==> config.mk <==
export PLATFORM = ihp-sg13g2
export DESIGN_NAME = tim_regs_flat
export DESIGN_NICKNAME = d
export VERILOG_FILES = /design/src/rtl/tim_regs_if.sv /design/src/rtl/tim_regs.sv /design/src/flat_wrapper.sv
export SDC_FILE = /design/constraint.sdc
export NUM_CORES = 1
export LEC_CHECK = 0
export BUFFER_PORTS_ARGS = -buffer_cell sg13g2_buf_2
export CORE_UTILIZATION = 40
export CTS_BUF_LIST = sg13g2_buf_16
export DETAILED_ROUTE_END_ITERATION = 10
export PLACE_DENSITY = 0.72
export SYNTH_ARGS = -nofsm -noshare
export SYNTH_HDL_FRONTEND = slang
export SYNTH_SLANG_ARGS = --single-unit
==> constraint.sdc <==
create_clock -name clk -period 1.3 [get_ports clk]
set_input_delay 0.065 -clock clk [delete_from_list [all_inputs] [get_ports clk]]
set_output_delay 0.065 -clock clk [all_outputs]
set_load 0.005 [all_outputs]
==> src/rtl/tim_regs_if.sv <==
// Bus-side interface of the TIM register file:
// select, strobes, address/data and the registered read return.
interface tim_regs_if;
    logic        sel;
    logic        bus_we;
    logic        bus_re;
    logic [4:0]  bus_addr;
    logic [31:0] bus_wdata;
    logic [31:0] bus_rdata;
    logic        bus_rvalid;

    modport master (
        output sel, bus_we, bus_re, bus_addr, bus_wdata,
        input  bus_rdata, bus_rvalid
    );

    modport slave (
        input  sel, bus_we, bus_re, bus_addr, bus_wdata,
        output bus_rdata, bus_rvalid
    );
endinterface

==> src/rtl/tim_regs.sv <==
// TIM timer/PWM register file: control, status, preload/active
// timing registers, update-event copy and level interrupt.
module tim_regs #(
    parameter int               TIM_W   = 16,
    parameter logic [TIM_W-1:0] RST_ARR = 16'hFFFF,
    parameter logic [TIM_W-1:0] RST_PSC = 16'h0000
) (
    input  logic             clk,
    input  logic             reset,
    tim_regs_if.slave        bus,
    input  logic [TIM_W-1:0] tim_cnt,
    input  logic             upd_evt,
    output logic             timer_en,
    output logic             countdown,
    output logic [TIM_W-1:0] tim_psc,
    output logic [TIM_W-1:0] tim_arr,
    output logic [TIM_W-1:0] tim_ccr1,
    output logic [TIM_W-1:0] tim_ccr2,
    output logic             irq
);

    localparam logic [2:0] IDX_CR   = 3'd0;
    localparam logic [2:0] IDX_SR   = 3'd1;
    localparam logic [2:0] IDX_PSC  = 3'd2;
    localparam logic [2:0] IDX_ARR  = 3'd3;
    localparam logic [2:0] IDX_CCR1 = 3'd4;
    localparam logic [2:0] IDX_CCR2 = 3'd5;
    localparam logic [2:0] IDX_CNT  = 3'd6;
    localparam logic [2:0] IDX_EGR  = 3'd7;

    // CR bit positions: {UIE, ARPE, DIR, CEN}
    logic [3:0]       cr_q, cr_d;
    logic             uif_q, uif_d;
    logic [TIM_W-1:0] psc_pre_q, psc_pre_d, psc_q, psc_d;
    logic [TIM_W-1:0] arr_pre_q, arr_pre_d, arr_q, arr_d;
    logic [TIM_W-1:0] c1_pre_q, c1_pre_d, c1_q, c1_d;
    logic [TIM_W-1:0] c2_pre_q, c2_pre_d, c2_q, c2_d;
    logic [31:0]      rdata_q, rdata_d;
    logic             rvalid_q, rvalid_d;

    logic             wr, rd, upd;
    logic [2:0]       idx;
    logic [TIM_W-1:0] wval;
    logic [31:0]      rmux;
    logic             unused_bits;

    assign idx  = bus.bus_addr[4:2];
    assign wr   = bus.sel & bus.bus_we;
    assign rd   = bus.sel & bus.bus_re;
    assign wval = bus.bus_wdata[TIM_W-1:0];
    assign upd  = upd_evt | (wr && idx == IDX_EGR && bus.bus_wdata[0]);

    assign unused_bits = ^{bus.bus_addr[1:0], bus.bus_wdata[31:TIM_W]};

    always_comb begin
        rmux = '0;
        unique case (idx)
            IDX_CR:   rmux[3:0]       = cr_q;
            IDX_SR:   rmux[0]         = uif_q;
            IDX_PSC:  rmux[TIM_W-1:0] = psc_pre_q;
            IDX_ARR:  rmux[TIM_W-1:0] = arr_pre_q;
            IDX_CCR1: rmux[TIM_W-1:0] = c1_pre_q;
            IDX_CCR2: rmux[TIM_W-1:0] = c2_pre_q;
            IDX_CNT:  rmux[TIM_W-1:0] = tim_cnt;
            IDX_EGR:  rmux            = '0;
        endcase
    end

    always_comb begin
        cr_d      = cr_q;
        uif_d     = uif_q;
        psc_pre_d = psc_pre_q;
        arr_pre_d = arr_pre_q;
        c1_pre_d  = c1_pre_q;
        c2_pre_d  = c2_pre_q;
        psc_d     = upd ? psc_pre_q : psc_q;
        arr_d     = upd ? arr_pre_q : arr_q;
        c1_d      = upd ? c1_pre_q  : c1_q;
        c2_d      = upd ? c2_pre_q  : c2_q;
        rvalid_d  = rd;
        rdata_d   = rd ? rmux : rdata_q;

        if (wr) begin
            unique case (idx)
                IDX_CR:   cr_d = bus.bus_wdata[3:0];
                IDX_SR:   if (bus.bus_wdata[0]) uif_d = 1'b0;
                IDX_PSC:  psc_pre_d = wval;
                IDX_ARR: begin
                    arr_pre_d = wval;
                    // without ARPE the write bypasses the shadow
                    if (!cr_q[2]) arr_d = wval;
                end
                IDX_CCR1: c1_pre_d = wval;
                IDX_CCR2: c2_pre_d = wval;
                IDX_CNT, IDX_EGR: ;
            endcase
        end

        if (upd_evt) uif_d = 1'b1;
    end

    always_ff @(posedge clk) begin
        if (reset) begin
            cr_q      <= '0;
            uif_q     <= 1'b0;
            psc_pre_q <= RST_PSC;
            psc_q     <= RST_PSC;
            arr_pre_q <= RST_ARR;
            arr_q     <= RST_ARR;
            c1_pre_q  <= '0;
            c1_q      <= '0;
            c2_pre_q  <= '0;
            c2_q      <= '0;
            rdata_q   <= '0;
            rvalid_q  <= 1'b0;
        end else begin
            cr_q      <= cr_d;
            uif_q     <= uif_d;
            psc_pre_q <= psc_pre_d;
            psc_q     <= psc_d;
            arr_pre_q <= arr_pre_d;
            arr_q     <= arr_d;
            c1_pre_q  <= c1_pre_d;
            c1_q      <= c1_d;
            c2_pre_q  <= c2_pre_d;
            c2_q      <= c2_d;
            rdata_q   <= rdata_d;
            rvalid_q  <= rvalid_d;
        end
    end

    assign bus.bus_rdata  = rdata_q;
    assign bus.bus_rvalid = rvalid_q;
    assign timer_en  = cr_q[0];
    assign countdown = cr_q[1];
    assign tim_psc   = psc_q;
    assign tim_arr   = arr_q;
    assign tim_ccr1  = c1_q;
    assign tim_ccr2  = c2_q;
    assign irq       = uif_q & cr_q[3];

endmodule

==> src/flat_wrapper.sv <==
// flat-port wrapper written by rule: the top's interface ports become plain ports
module tim_regs_flat 
#(
    parameter int               TIM_W   = 16,
    parameter logic [TIM_W-1:0] RST_ARR = 16'hFFFF,
    parameter logic [TIM_W-1:0] RST_PSC = 16'h0000
)
  (clk, reset, tim_cnt, upd_evt, timer_en, countdown, tim_psc, tim_arr, tim_ccr1, tim_ccr2, irq, bus_sel, bus_bus_we, bus_bus_re, bus_bus_addr, bus_bus_wdata, bus_bus_rdata, bus_bus_rvalid);
  tim_regs_if bus_i ();
  input  logic clk;
  input  logic reset;
  input  logic [TIM_W-1:0] tim_cnt;
  input  logic upd_evt;
  output logic timer_en;
  output logic countdown;
  output logic [TIM_W-1:0] tim_psc;
  output logic [TIM_W-1:0] tim_arr;
  output logic [TIM_W-1:0] tim_ccr1;
  output logic [TIM_W-1:0] tim_ccr2;
  output logic irq;
  input wire logic [$bits(bus_i.sel)-1:0] bus_sel;
  input wire logic [$bits(bus_i.bus_we)-1:0] bus_bus_we;
  input wire logic [$bits(bus_i.bus_re)-1:0] bus_bus_re;
  input wire logic [$bits(bus_i.bus_addr)-1:0] bus_bus_addr;
  input wire logic [$bits(bus_i.bus_wdata)-1:0] bus_bus_wdata;
  output wire logic [$bits(bus_i.bus_rdata)-1:0] bus_bus_rdata;
  output wire logic [$bits(bus_i.bus_rvalid)-1:0] bus_bus_rvalid;
  assign bus_i.sel = bus_sel;
  assign bus_i.bus_we = bus_bus_we;
  assign bus_i.bus_re = bus_bus_re;
  assign bus_i.bus_addr = bus_bus_addr;
  assign bus_i.bus_wdata = bus_bus_wdata;
  assign bus_bus_rdata = bus_i.bus_rdata;
  assign bus_bus_rvalid = bus_i.bus_rvalid;
  tim_regs #(.TIM_W(TIM_W), .RST_ARR(RST_ARR), .RST_PSC(RST_PSC)) u_core (.clk(clk), .reset(reset), .bus(bus_i), .tim_cnt(tim_cnt), .upd_evt(upd_evt), .timer_en(timer_en), .countdown(countdown), .tim_psc(tim_psc), .tim_arr(tim_arr), .tim_ccr1(tim_ccr1), .tim_ccr2(tim_ccr2), .irq(irq));
endmodule
## Yosys cells after proc, flatten, opt, wreduce, memory -nomap -nowiden

Cells that the tools add are included.

- Register bits after elaboration: 150
- Input port bits: 59
- Output and inout bits: 100
- Logic and storage cells: 46

- Reductions and logical operators: 12
- Equality and inequality tests: 7
- Multiplexer cells: 11
- Bitwise logic cells: 4

Operators by type and width:

| cell | count |
|---|---|
| two-way mux 16 bit | 4 |
| case mux 12 bit (5 select lines) | 1 |
| case mux 3 bit (6 select lines) | 1 |
| equality test 3 bit (second input constant) | 4 |
| AND reduction 2 bit | 5 |
| case mux 1 bit (8 select lines) | 1 |
| equality test 3 x 2 -> 1 bit (second input constant) | 2 |
| nonzero test 2 bit | 3 |
| two-way mux 1 bit | 4 |
| AND 1 bit | 3 |
| equality test 3 x 1 -> 1 bit (second input constant) | 1 |
| logical NOT 3 bit | 1 |
| AND reduction 3 bit | 1 |
| logical AND 1 bit | 2 |
| OR 1 bit | 1 |

## Longest topological paths before layout

Gate-level depths: netlist of run 1.

- Word-level depth: 8
- Gate-level depth with buffers: 8
- Gate-level depth less buffers: 4

## Least setup slack after synthesis of run 1

OpenSTA, ideal clock, no wires.

- Path kind: input to register
- Start point: in bus_bus_addr[4]
- End point: reg u_core.arr_pre_q[11]
- Buffers on the path: 4
- Library setup time: 0.119 ns
- Data required time: 1.181 ns
- Arrival time: 0.844 ns
- Path slack: 0.336 ns
- Stages: 8
- Cells stage by stage: buf_16 > nand3b_1 > buf_4 > nor3_2 > buf_4 > buf_8 > mux2_1 > or2_1

- Word-level cells in the longest chain between the ends: 2

RTL lines:

| element | RTL line | text |
|---|---|---|
| from (decl) | flat_wrapper.sv:24 | `input wire logic [$bits(bus_i.bus_addr)-1:0] bus_bus_addr;` |
| equality test 3 x 2 -> 1 bit | tim_regs.sv:84 | `unique case (idx)` |
| AND reduction 2 bit (no line) | -- |  |
| to (signal assigned) | tim_regs.sv:121 | `arr_pre_q <= arr_pre_d;` |
| to (decl) | tim_regs.sv:35 | `logic [TIM_W-1:0] arr_pre_q, arr_pre_d, arr_q, arr_d;` |

Every way passes these cells.
A chain may end at the register's enable or synchronous reset.

## Final worst setup path of run 1

- Start point: in upd_evt
- End point: reg u_core.psc_q[7], in the netlist u_core.tim_psc[7]

- Word-level cells in the longest chain between the ends: 1

RTL lines:

| element | RTL line | text |
|---|---|---|
| from (decl) | flat_wrapper.sv:13 | `input logic upd_evt;` |
| OR 1 bit | tim_regs.sv:51 | `assign upd = upd_evt \| (wr && idx == IDX_EGR && bus.bus_wdata[0]);` |
| to (signal assigned) | tim_regs.sv:120 | `psc_q <= psc_d;` |
| to (decl) | tim_regs.sv:34 | `logic [TIM_W-1:0] psc_pre_q, psc_pre_d, psc_q, psc_d;` |

Every way passes these cells.

==> results.cfg, run 1 <==
[run_status]
outcome = finished, violations left
violations = fanout limit

[logic_synthesis]
synth_ff_type = dfrbpq_1
synth_compound_area_share_pct = 11.67
synth_top_cell_by_area = dfrbpq_1
synth_common_cells = nand2_1, dfrbpq_1, a21oi_1
post-synth-top-count-cell = nand2_1
synth_top_area_share_pct = 53.95
syn_area_mm2 = 0.01362
synth_comb_area_leader = simple AND/OR/NAND/NOR gates
ys_warn_count = 1
synthTopCellsByArea = dfrbpq_1, nand2_1, a21oi_1
synthMuxAreaShare_pct = 4.796
synth_xor_area_share_pct = 0
synth_cell_type_count = 31
yosys_register_bits = 150
syn_avg_cell_area_um2 = 17.11
synth_cells = 796
synth-simple-area-share_pct = 22.30
ys_seq_area_share_pct = 53.95

[global_route]
use_metal2_pct = 23.40
grt_usage_pct = 9.326
grt_pass1_wl_um = 50310
grt_max_degree = 17
global_route.usage.metal3_pct = 14.58
gr-usage-metal4_pct = 0.2647
grt-busiest-layer = Metal2
overflow = 0
first_global_vias = 6819
antenna_found_initial = 0

[critical_path]
max_stage_delay_ns = 0.37
start_kind = primary input
crit_slowest_cell = dlygate4sd3_1
path_cells = dlygate4sd3_1 -> buf_2 -> a21oi_1 -> buf_1 -> buf_1 -> nand2_1 -> a21oi_1
arrival_ns = 1.30
worst_ep_required_time_ns = 1.46
critPathKind = primary input to register
crit_path_end_kind = register
path_max_fanout = 8

[pwr]
p_leak_nw = 1054
p_per_area_mw_per_mm2 = 775.0
ir_worst_vdd_v = 0.01876
total_power_mw = 14.26

[finish]
num-nets-final = 1225
drive_gt1_share_pct = 18.99
n_fill_cell = 1828
diodes = 0
instances_no_fill = 1174
syn_to_final_growth_pct = 35.09

[timing]
timing.final.ws_setup_ns = 0.1534
worst_pin_slew_ns = 0.2758
fin_skew_ns = 0.008283
slew_viol_final = 0
rsz0062_at_grt = false
hold_viol_final = 0
fin_crit_ns = 1.147
setup_violations = 0
fin_tns_setup_ns = 0
max_freq_mhz = 872.1
drv_fanout = 1
period_share_pct = 88.20
slew_headroom_pct = 89.00

[route]
ant_nets = 0
via_per_inst = 5.636
drc = 0
wl_per_cell_um = 28.47
wl_um = 33430
wl_metal2_um = 17190
drt_iter0_drc = 403
wl_metal3_um = 14700
wl_metal4_um = 1544
dr_total_vias = 6617
first_pass_iters = 5

[die]
io_pins = 159
initial_core_util_pct = 40.83
die_w_um = 219.5
core_mm2 = 0.03336
dieArea_mm2 = 0.04819
die_h_um = 219.5
num_rows = 48
taps = 0

[clock_network]
cts_tree = done
clk_latency_ns = 0.29
postCtsSetupRepairBufs = 0
htreeDepth = 5
cts_resized = 0
clockBufferDepth = 3
cts_made_buffers = 49
path_clk_slew_ns = 0.02
ctsRootBufferMaster = buf_16
cts.sinks = 150

[place]
place_congestion = 0.5118
port_buffers = 124
dp_hpwl_um = 26130
place_inst = 1104
dp_slack_ns = 0.08503

[worst_hold_path]
hold_path.class = primary input to register

[flow_run]
maxCapViolations = 0
==> layout by cell type, fill, tap and decap left out <==
master	Yosys	layout
dlygate4sd3_1	0	11
buf_8	5	3
nand2b_1	7	7
and3_1	2	2
nand2_1	195	195
nor4_1	32	32
a21o_1	4	4
or3_1	3	3
or2_1	16	16
nand2_2	10	10
nor3_2	3	3
and2_1	5	5
dfrbpq_1	150	150
buf_1	43	85
tiehi	1	150
buf_4	12	6
buf_16	1	49
nor2b_2	4	4
a21oi_1	100	100
nor3_1	18	18
nor2_1	21	21
mux2_1	36	36
nand3_1	2	2
buf_2	26	137
a22oi_1	14	14
nor2_2	1	1
tielo	1	16
a221oi_1	23	23
a21oi_2	10	10
inv_1	17	27
nor2b_1	8	8
nand3b_1	26	26
==> metrics by stage <==
step / instance area [µm²] / hold WS [ns] / util (%)
2_1_floorplan: 14810 / 0.1595 / -
3_3_place_gp: 15940 / 0.2462 / 47.80
3_5_place_dp: 15940 / 0.2537 / 47.80
4_1_cts: 18300 / 0.001154 / 54.87
5_1_grt: 18400 / 0.005581 / 55.16
6_report: 18400 / 0.03342 / 55.16
==> power by group <==
part           switching [mW]  internal [mW]
sequential             0.0309           6.21
clock                    1.94           5.47
combinational           0.379          0.223
==> layout make-up <==
type                    instances  area, µm²  area share [%]
multi-input cells             540       5280           28.70
repair buffers                242       2197           11.94
clock inverters                10      54.43          0.2958
clock buffers                  49       2223           12.08
inverters                      17      92.53          0.5029
tie cells                     166       1205           6.548
flip-flops and latches        150       7348           39.94
==> layer usage <==
layer	part of all wire (%)	up-vias
Metal1	-	3418
Metal2	51	2999
Metal4	4.6	0
Metal3	44	200
Metal5	0	-
==> final timing paths <==
| check | from | to | slack (ns) | cells past startpoint |
|---|---|---|---|---|
| min | bus_bus_wdata[4] | u_core.c1_pre_q[4] | 0.03 | 3 |
| min reg2reg | u_core.tim_ccr1[8] | u_core.tim_ccr1[8] | 0.29 | 2 |
| max reg2reg | u_core.cr_q[2] | u_core.tim_arr[12] | 0.18 | 5 |
| max | upd_evt | u_core.tim_psc[7] | 0.15 | 7 |
==> state kept, by name, indices dropped and copies added, names as in the netlist <==
register,count
u_core.arr_pre_q,16
u_core.bus.bus_rdata,16
u_core.c1_pre_q,16
u_core.c2_pre_q,16
u_core.psc_pre_q,16
u_core.tim_arr,16
u_core.tim_ccr1,16
u_core.tim_ccr2,16
u_core.tim_psc,16
u_core.cr_q,4
u_core.bus.bus_rvalid,1
u_core.uif_q,1
==> kinds of logic (layout without fill, tap and decap cells) <==
| family | count (synthesis) | in the layout |
|---|---|---|
| AND/OR/NAND/NOR | 353 | 353 |
| multiplexers | 36 | 36 |
| flip-flops | 150 | 150 |
| AO/OA/AOI/OAI | 151 | 151 |
| buffers and inverters | 104 | 318 |
| other | 2 | 166 |
==> worst max-delay path: cells and delay by family <==
kind                   cells  cell delay (ns)
AOI/OAI and AO/OA          2             0.23
buffers and inverters      4             0.90
and+or+nand+nor            1             0.09
==> what timing repair did <==
action                                  CTS  global route
endpoints found under the setup margin    0             0
hold buffers                              5             6
endpoints found under the hold margin     6             6
No activity file was read; power rests on OpenSTA's default activity.
==> inputs of run 2 (changes only) <==
--- a/config.mk
+++ b/config.mk
@@ -10,6 +10,7 @@
 export CTS_BUF_LIST = sg13g2_buf_16
 export DETAILED_ROUTE_END_ITERATION = 10
 export PLACE_DENSITY = 0.72
+export RECOVER_POWER = 25
 export SYNTH_ARGS = -nofsm -noshare
 export SYNTH_HDL_FRONTEND = slang
 export SYNTH_SLANG_ARGS = --single-unit
==> run 2 against run 1 <==
Effect of this change: the run still ends with fanout limit unresolved; sequential power is essentially flat; clock power is essentially flat; sequential share of layout area grew 0.23 points; largest cell class unchanged; critical path depth is the same; clock-buffer cell count is the same; non-clock buffer count is the same.
==> results.cfg, run 2 (synthesis results as in run 1) <==
[global_route]
grt_usage_pct = 9.326
grt_max_degree = 17
grt_pass1_wl_um = 50310
antenna_found_initial = 0
first_global_vias = 6819
overflow = 0

[pwr]
p_per_area_mw_per_mm2 = 779.2
p_leak_nw = 1055
p_comb_share_pct = 4.2
p_sw_share_pct = 16.49
p_sw_mw = 2.350
ir_worst_vdd_v = 0.01876
pwr-share-seq_pct = 43.8
clock_power_share_pct = 52.0
p_int_mw = 11.90

[clock_network]
cts.sinks = 150
clockBufferDepth = 3
cts_made_buffers = 49
cts_resized = 0
path_clk_slew_ns = 0.02
htreeDepth = 5
cts_tree = done
ctsRootBufferMaster = buf_16
clk_latency_ns = 0.29

[route]
first_pass_iters = 4
drc = 0
ant_nets = 0
wl_um = 33370
via_per_inst = 5.693
drt_iter0_drc = 417
dr_total_vias = 6683
wl_per_cell_um = 28.42

[die]
die_w_um = 219.5
die_h_um = 219.5
taps = 0
num_rows = 48
initial_core_util_pct = 40.83
dieArea_mm2 = 0.04819
io_pins = 159
core_mm2 = 0.03336

[critical_path]
arrival_ns = 1.32
max_stage_delay_ns = 0.37
path_max_fanout = 8
crit_path_end_kind = register
worst_ep_required_time_ns = 1.45
critPathKind = primary input to register
path_cells = dlygate4sd3_1 -> buf_2 -> a21oi_1 -> buf_1 -> buf_1 -> nand2_1 -> a21oi_1
path_buf_inv = 4
crit_slowest_cell = dlygate4sd3_1
cp_top_family = buffers and inverters
start_kind = primary input

[finish]
mostFrequentLayoutCells = nand2_1, dfrbpq_1, tiehi
diodes = 0
layout_commonest_cell = nand2_1
drive_gt1_share_pct = 14.14
num-nets-final = 1225
syn_to_final_growth_pct = 34.31
instances_no_fill = 1174

[run_status]
violations = fanout limit
outcome = finished, violations left

[timing]
max_freq_mhz = 857.5
fin_crit_ns = 1.166
slew_viol_final = 0
period_share_pct = 89.71
fin_skew_ns = 0.007944
hold_viol_final = 0
rsz0062_at_grt = false
drv_fanout = 1
fin_tns_setup_ns = 0
slew_headroom_pct = 88.83
setup_violations = 0
worst_pin_slew_ns = 0.2800

[place]
place_inst = 1104
dp_hpwl_um = 26130
port_buffers = 124
place_congestion = 0.5118

[flow_run]
maxCapViolations = 0

[worst_hold_path]
hold_path.class = primary input to register
[run 2: cell types whose count changed in the layout (fill, tap and decap cells not counted)]
cell     change
buf_2       -56
nor2b_2      -1
nor2b_1      +1
buf_1       +56
[run 2: worst register-to-register path, stage delays in order, from the launching register on]
cell and delay [ns]:
dfrbpq_1 0.20, nand3b_1 0.18, nor2_2 0.18, buf_1 0.21
nor4_1 0.09, nor3_1 0.13
[run 2: through the flow]
step	hold WS (ns)	util [%]	power, mW	setup WS [ns]	area [µm²]
4_1_cts	0.001154	54.87	14.28	0.1745	18300
5_1_grt	0.005581	54.85	14.59	0.07101	18290
3_3_place_gp	0.2462	47.80	6.837	0.1250	15940
2_1_floorplan	0.1595	-	6.619	0.3364	14810
3_5_place_dp	0.2537	47.80	6.845	0.08503	15940
6_report	0.03343	54.85	14.26	0.1338	18290
[run 2: power by group through the flow]
stage,Sequential (mW),Clock (mW),Combinational [mW]
floorplan,6.27,0,0.347
global placement,6.28,0,0.556
detailed placement,6.28,0,0.562
CTS,6.24,7.46,0.577
global route,6.25,7.68,0.660
finish,6.24,7.42,0.597
[run 2: final timing paths]
kind	startpoint	end	slack, ns	cells after the start
setup / recovery	upd_evt	u_core.tim_psc[7]	0.13	7
hold / removal	bus_bus_wdata[4]	u_core.c1_pre_q[4]	0.03	3
setup reg to reg	u_core.cr_q[2]	u_core.tim_arr[12]	0.17	5
hold reg to reg	u_core.tim_ccr1[14]	u_core.tim_ccr1[14]	0.29	2
[run 2: layout make-up]
class / instances / area (µm²)
fillers: 1849 / 15060
clock buffers: 49 / 2223
tie cells: 166 / 1205
multi-input cells: 540 / 5276
flip-flops and latches: 150 / 7348
inverters: 17 / 92.53
repair buffers: 242 / 2096
clock inverters: 10 / 54.43
[run 2: what timing repair did]
| item | 4_1_cts | 5_1_grt |
|---|---|---|
| setup buffers | 0 | 0 |
| hold buffers | 5 | 6 |
| hold endpoints to repair | 6 | 6 |
[run 2: layer usage]
metal | vias to the layer above | routed length [µm] | GRT usage [%]
Metal1 | 3416 | - | -
Metal2 | 3057 | 17170 | 23.40
Metal4 | 4 | 1482 | 0.2647
Metal3 | 206 | 14710 | 14.58
Metal5 | - | 13 | 0
==> inputs of run 3 (changes only) <==
--- a/config.mk
+++ b/config.mk
@@ -5,9 +5,9 @@
 export SDC_FILE = /design/constraint.sdc
 export NUM_CORES = 1
 export LEC_CHECK = 0
+export ABC_AREA = 1
 export BUFFER_PORTS_ARGS = -buffer_cell sg13g2_buf_2
 export CORE_UTILIZATION = 40
-export CTS_BUF_LIST = sg13g2_buf_16
 export DETAILED_ROUTE_END_ITERATION = 10
 export PLACE_DENSITY = 0.72
 export RECOVER_POWER = 25
==> run 3 against run 2 <==
Effect of this change: the run still ends with fanout limit unresolved; highest routed layer unchanged; clock power is 29% lower; cell area is 5.0% lower; flip-flop and latch count stayed put; largest cell class unchanged; final cell count is 6.9% higher; first-iteration DRC count is 3.6% higher; via count stayed put; utilization is 1.1 points lower; sequential share of layout area is 2.1 points higher; setup slack better by 0.041 ns; critical endpoint is now u_core.bus.bus_rdata[4]; sequential power is 3% higher; maximum frequency is 3.6% higher; clock skew is 0.0029 ns lower.
==> results.cfg, run 3 <==
[run_status]
outcome = finished, violations left
violations = fanout limit

[pwr]
p_int_mw = 10.30
ir_worst_vdd_v = 0.01587
p_sw_share_pct = 17.39
p_leak_nw = 1032
total_power_mw = 12.47
pwr-share-seq_pct = 51.5
p_sw_mw = 2.169
clock_power_share_pct = 42.4
p_comb_share_pct = 6.0
p_per_area_mw_per_mm2 = 717.7

[critical_path]
r2r_slack_ns = 0.40
cp_top_family = buffers and inverters
crit_path_end_kind = register
worst_ep_required_time_ns = 1.53
arrival_ns = 1.36
worst_r2r_path_depth = 5
crit_path_frequent_cell = buf_1
reg2reg_to = u_core.tim_arr[11]
path_buf_inv = 5
r2r_start = u_core.cr_q[2]
crit_slowest_cell = dlygate4sd3_1
start_kind = primary input
critPathKind = primary input to register
path_cells = dlygate4sd3_1 -> buf_1 -> inv_1 -> buf_1 -> buf_2 -> o21ai_1 -> a21oi_1
max_stage_delay_ns = 0.36
path_max_fanout = 8

[finish]
num-nets-final = 1306
instances_no_fill = 1255
drive_gt1_share_pct = 13.39
syn_to_final_growth_pct = 30.80
diodes = 0
mostFrequentLayoutCells = dfrbpq_1, tiehi, buf_1

[route]
ant_nets = 0
wl_per_cell_um = 26.03
drt_iter0_drc = 432
dr_total_vias = 6683
first_pass_iters = 5
drc = 0
wl_um = 32660
via_per_inst = 5.325

[timing]
fin_skew_ns = 0.005007
slew_headroom_pct = 89.64
setup_violations = 0
fin_crit_ns = 1.125
fin_tns_setup_ns = 0
rsz0062_at_grt = false
hold_viol_final = 0
worst_pin_slew_ns = 0.2598
period_share_pct = 86.57
max_freq_mhz = 888.6
timing.final.ws_setup_ns = 0.1746
slew_viol_final = 0
drv_fanout = 1

[logic_synthesis]
post-synth-top-count-cell = dfrbpq_1
synth_top_area_share_pct = 55.30
synth_common_cells = dfrbpq_1, nor2_1, o21ai_1
synthTopCellsByArea = dfrbpq_1, o21ai_1, a21oi_1
synth_top_cell_by_area = dfrbpq_1
ys_warn_count = 1
synth_cell_type_count = 23
synth_ff_type = dfrbpq_1
syn_avg_cell_area_um2 = 15.40
ys_seq_area_share_pct = 55.30
yosys_register_bits = 150
synth_cells = 863
syn_area_mm2 = 0.01329

[worst_hold_path]
min_to = u_core.bus.bus_rdata[0]
hold_path.class = primary input to register
hp-start = tim_cnt[0]
whs_path_depth = 5

[place]
port_buffers = 124
place_congestion = 0.5470
dp_slack_ns = 0.01813
place_inst = 1178
dp_hpwl_um = 25840

[die]
die_h_um = 217.3
num_rows = 47
taps = 0
dieArea_mm2 = 0.04721
core_mm2 = 0.03232
initial_core_util_pct = 41.12
io_pins = 159
die_w_um = 217.3

[global_route]
grt_usage_pct = 9.236
grt_max_degree = 17
overflow = 0
antenna_found_initial = 0
grt_pass1_wl_um = 48870
first_global_vias = 6605

[clock_network]
ctsRootBufferMaster = buf_8
clk_latency_ns = 0.37
htreeDepth = 5
path_clk_slew_ns = 0.02
cts.sinks = 150
cts_tree = done
clockBufferDepth = 3
cts_made_buffers = 49

[flow_run]
maxCapViolations = 0
[run 3: cell count changes after synthesis, moves of 26 or more]
cell and change:
nand2_1 -91, mux2_1 -36, nor3_1 +30, nand3b_1 -26
nor4_1 -32, inv_1 +70, o21ai_1 +114, nor2_1 +96
[run 3: layout make-up]
cell class | instances | area (µm²)
clock buffer | 49 | 1504
tie | 166 | 1205
sequential | 150 | 7348
inverter | 93 | 520.7
clock inverter | 10 | 54.43
timing repair buffer | 243 | 2150
fill | 1855 | 14940
multi-input combinational | 544 | 4600
[run 3: power by group through the flow]
stage | clock network, mW | logic, mW | registers [mW]
floorplan | 0 | 0.420 | 6.46
global placement | 0 | 0.713 | 6.47
detailed placement | 0 | 0.729 | 6.48
CTS | 5.32 | 0.767 | 6.43
global route | 5.54 | 0.853 | 6.44
finish | 5.29 | 0.753 | 6.43
[run 3: timing repair]
| action | in CTS | in global routing |
|---|---|---|
| gates resized for setup | 0 | 0 |
| hold buffers | 18 | 0 |
| endpoints found under the hold margin | 57 | 0 |
| setup buffers | 0 | 0 |
[run 3: logic make-up after synthesis]
| logic type | synth area share (%) |
|---|---|
| flops | 55.30 |
| simple gates | 19.03 |
| buf+inv | 9.981 |
| other cells | 0.1092 |
| compound gates | 15.58 |
[run 3: how the worst max path moves through the flow]
stage                          startpoint                       to  slack (ns)  cells after the start
final                               reset  u_core.bus.bus_rdata[4]        0.17                      7
after global routing                reset  u_core.bus.bus_rdata[4]        0.13                      7
after CTS                           reset  u_core.bus.bus_rdata[4]        0.29                      7
after detailed placement  bus_bus_addr[4]       u_core.tim_ccr1[1]        0.02                      9
after global placement    bus_bus_addr[3]  u_core.bus.bus_rdata[5]        0.19                      8
after floorplan           bus_bus_addr[2]       u_core.tim_arr[13]        0.44                     11
[run 3: metal layers]
| metal | share of wire [%] | up-vias | routed length (µm) | GRT usage, % |
|---|---|---|---|---|
| Metal1 | - | 3522 | - | - |
| Metal2 | 51 | 2931 | 16550 | 23.00 |
| Metal3 | 44 | 228 | 14490 | 14.63 |
| Metal4 | 4.9 | 2 | 1587 | 0.2419 |
| Metal5 | 0.10 | - | 34 | 0 |
[run 3: metrics by stage]
step / hold slack (ns) / utilization [%] / area [µm²]
CTS: 0.00003850 / 54.08 / 17480
global placement: 0.2871 / 48.31 / 15610
floorplan: 0.1999 / - / 14480
finish: 0.02147 / 53.78 / 17380
detailed placement: 0.2923 / 48.35 / 15630
global route: 0.02031 / 53.78 / 17380
[run 3: worst min-delay path, delay by kind of cell]
kind | cells | cell delay, ns
simple gates | 1 | 0.07
compound gates | 2 | 0.12
buf+inv | 2 | 0.10
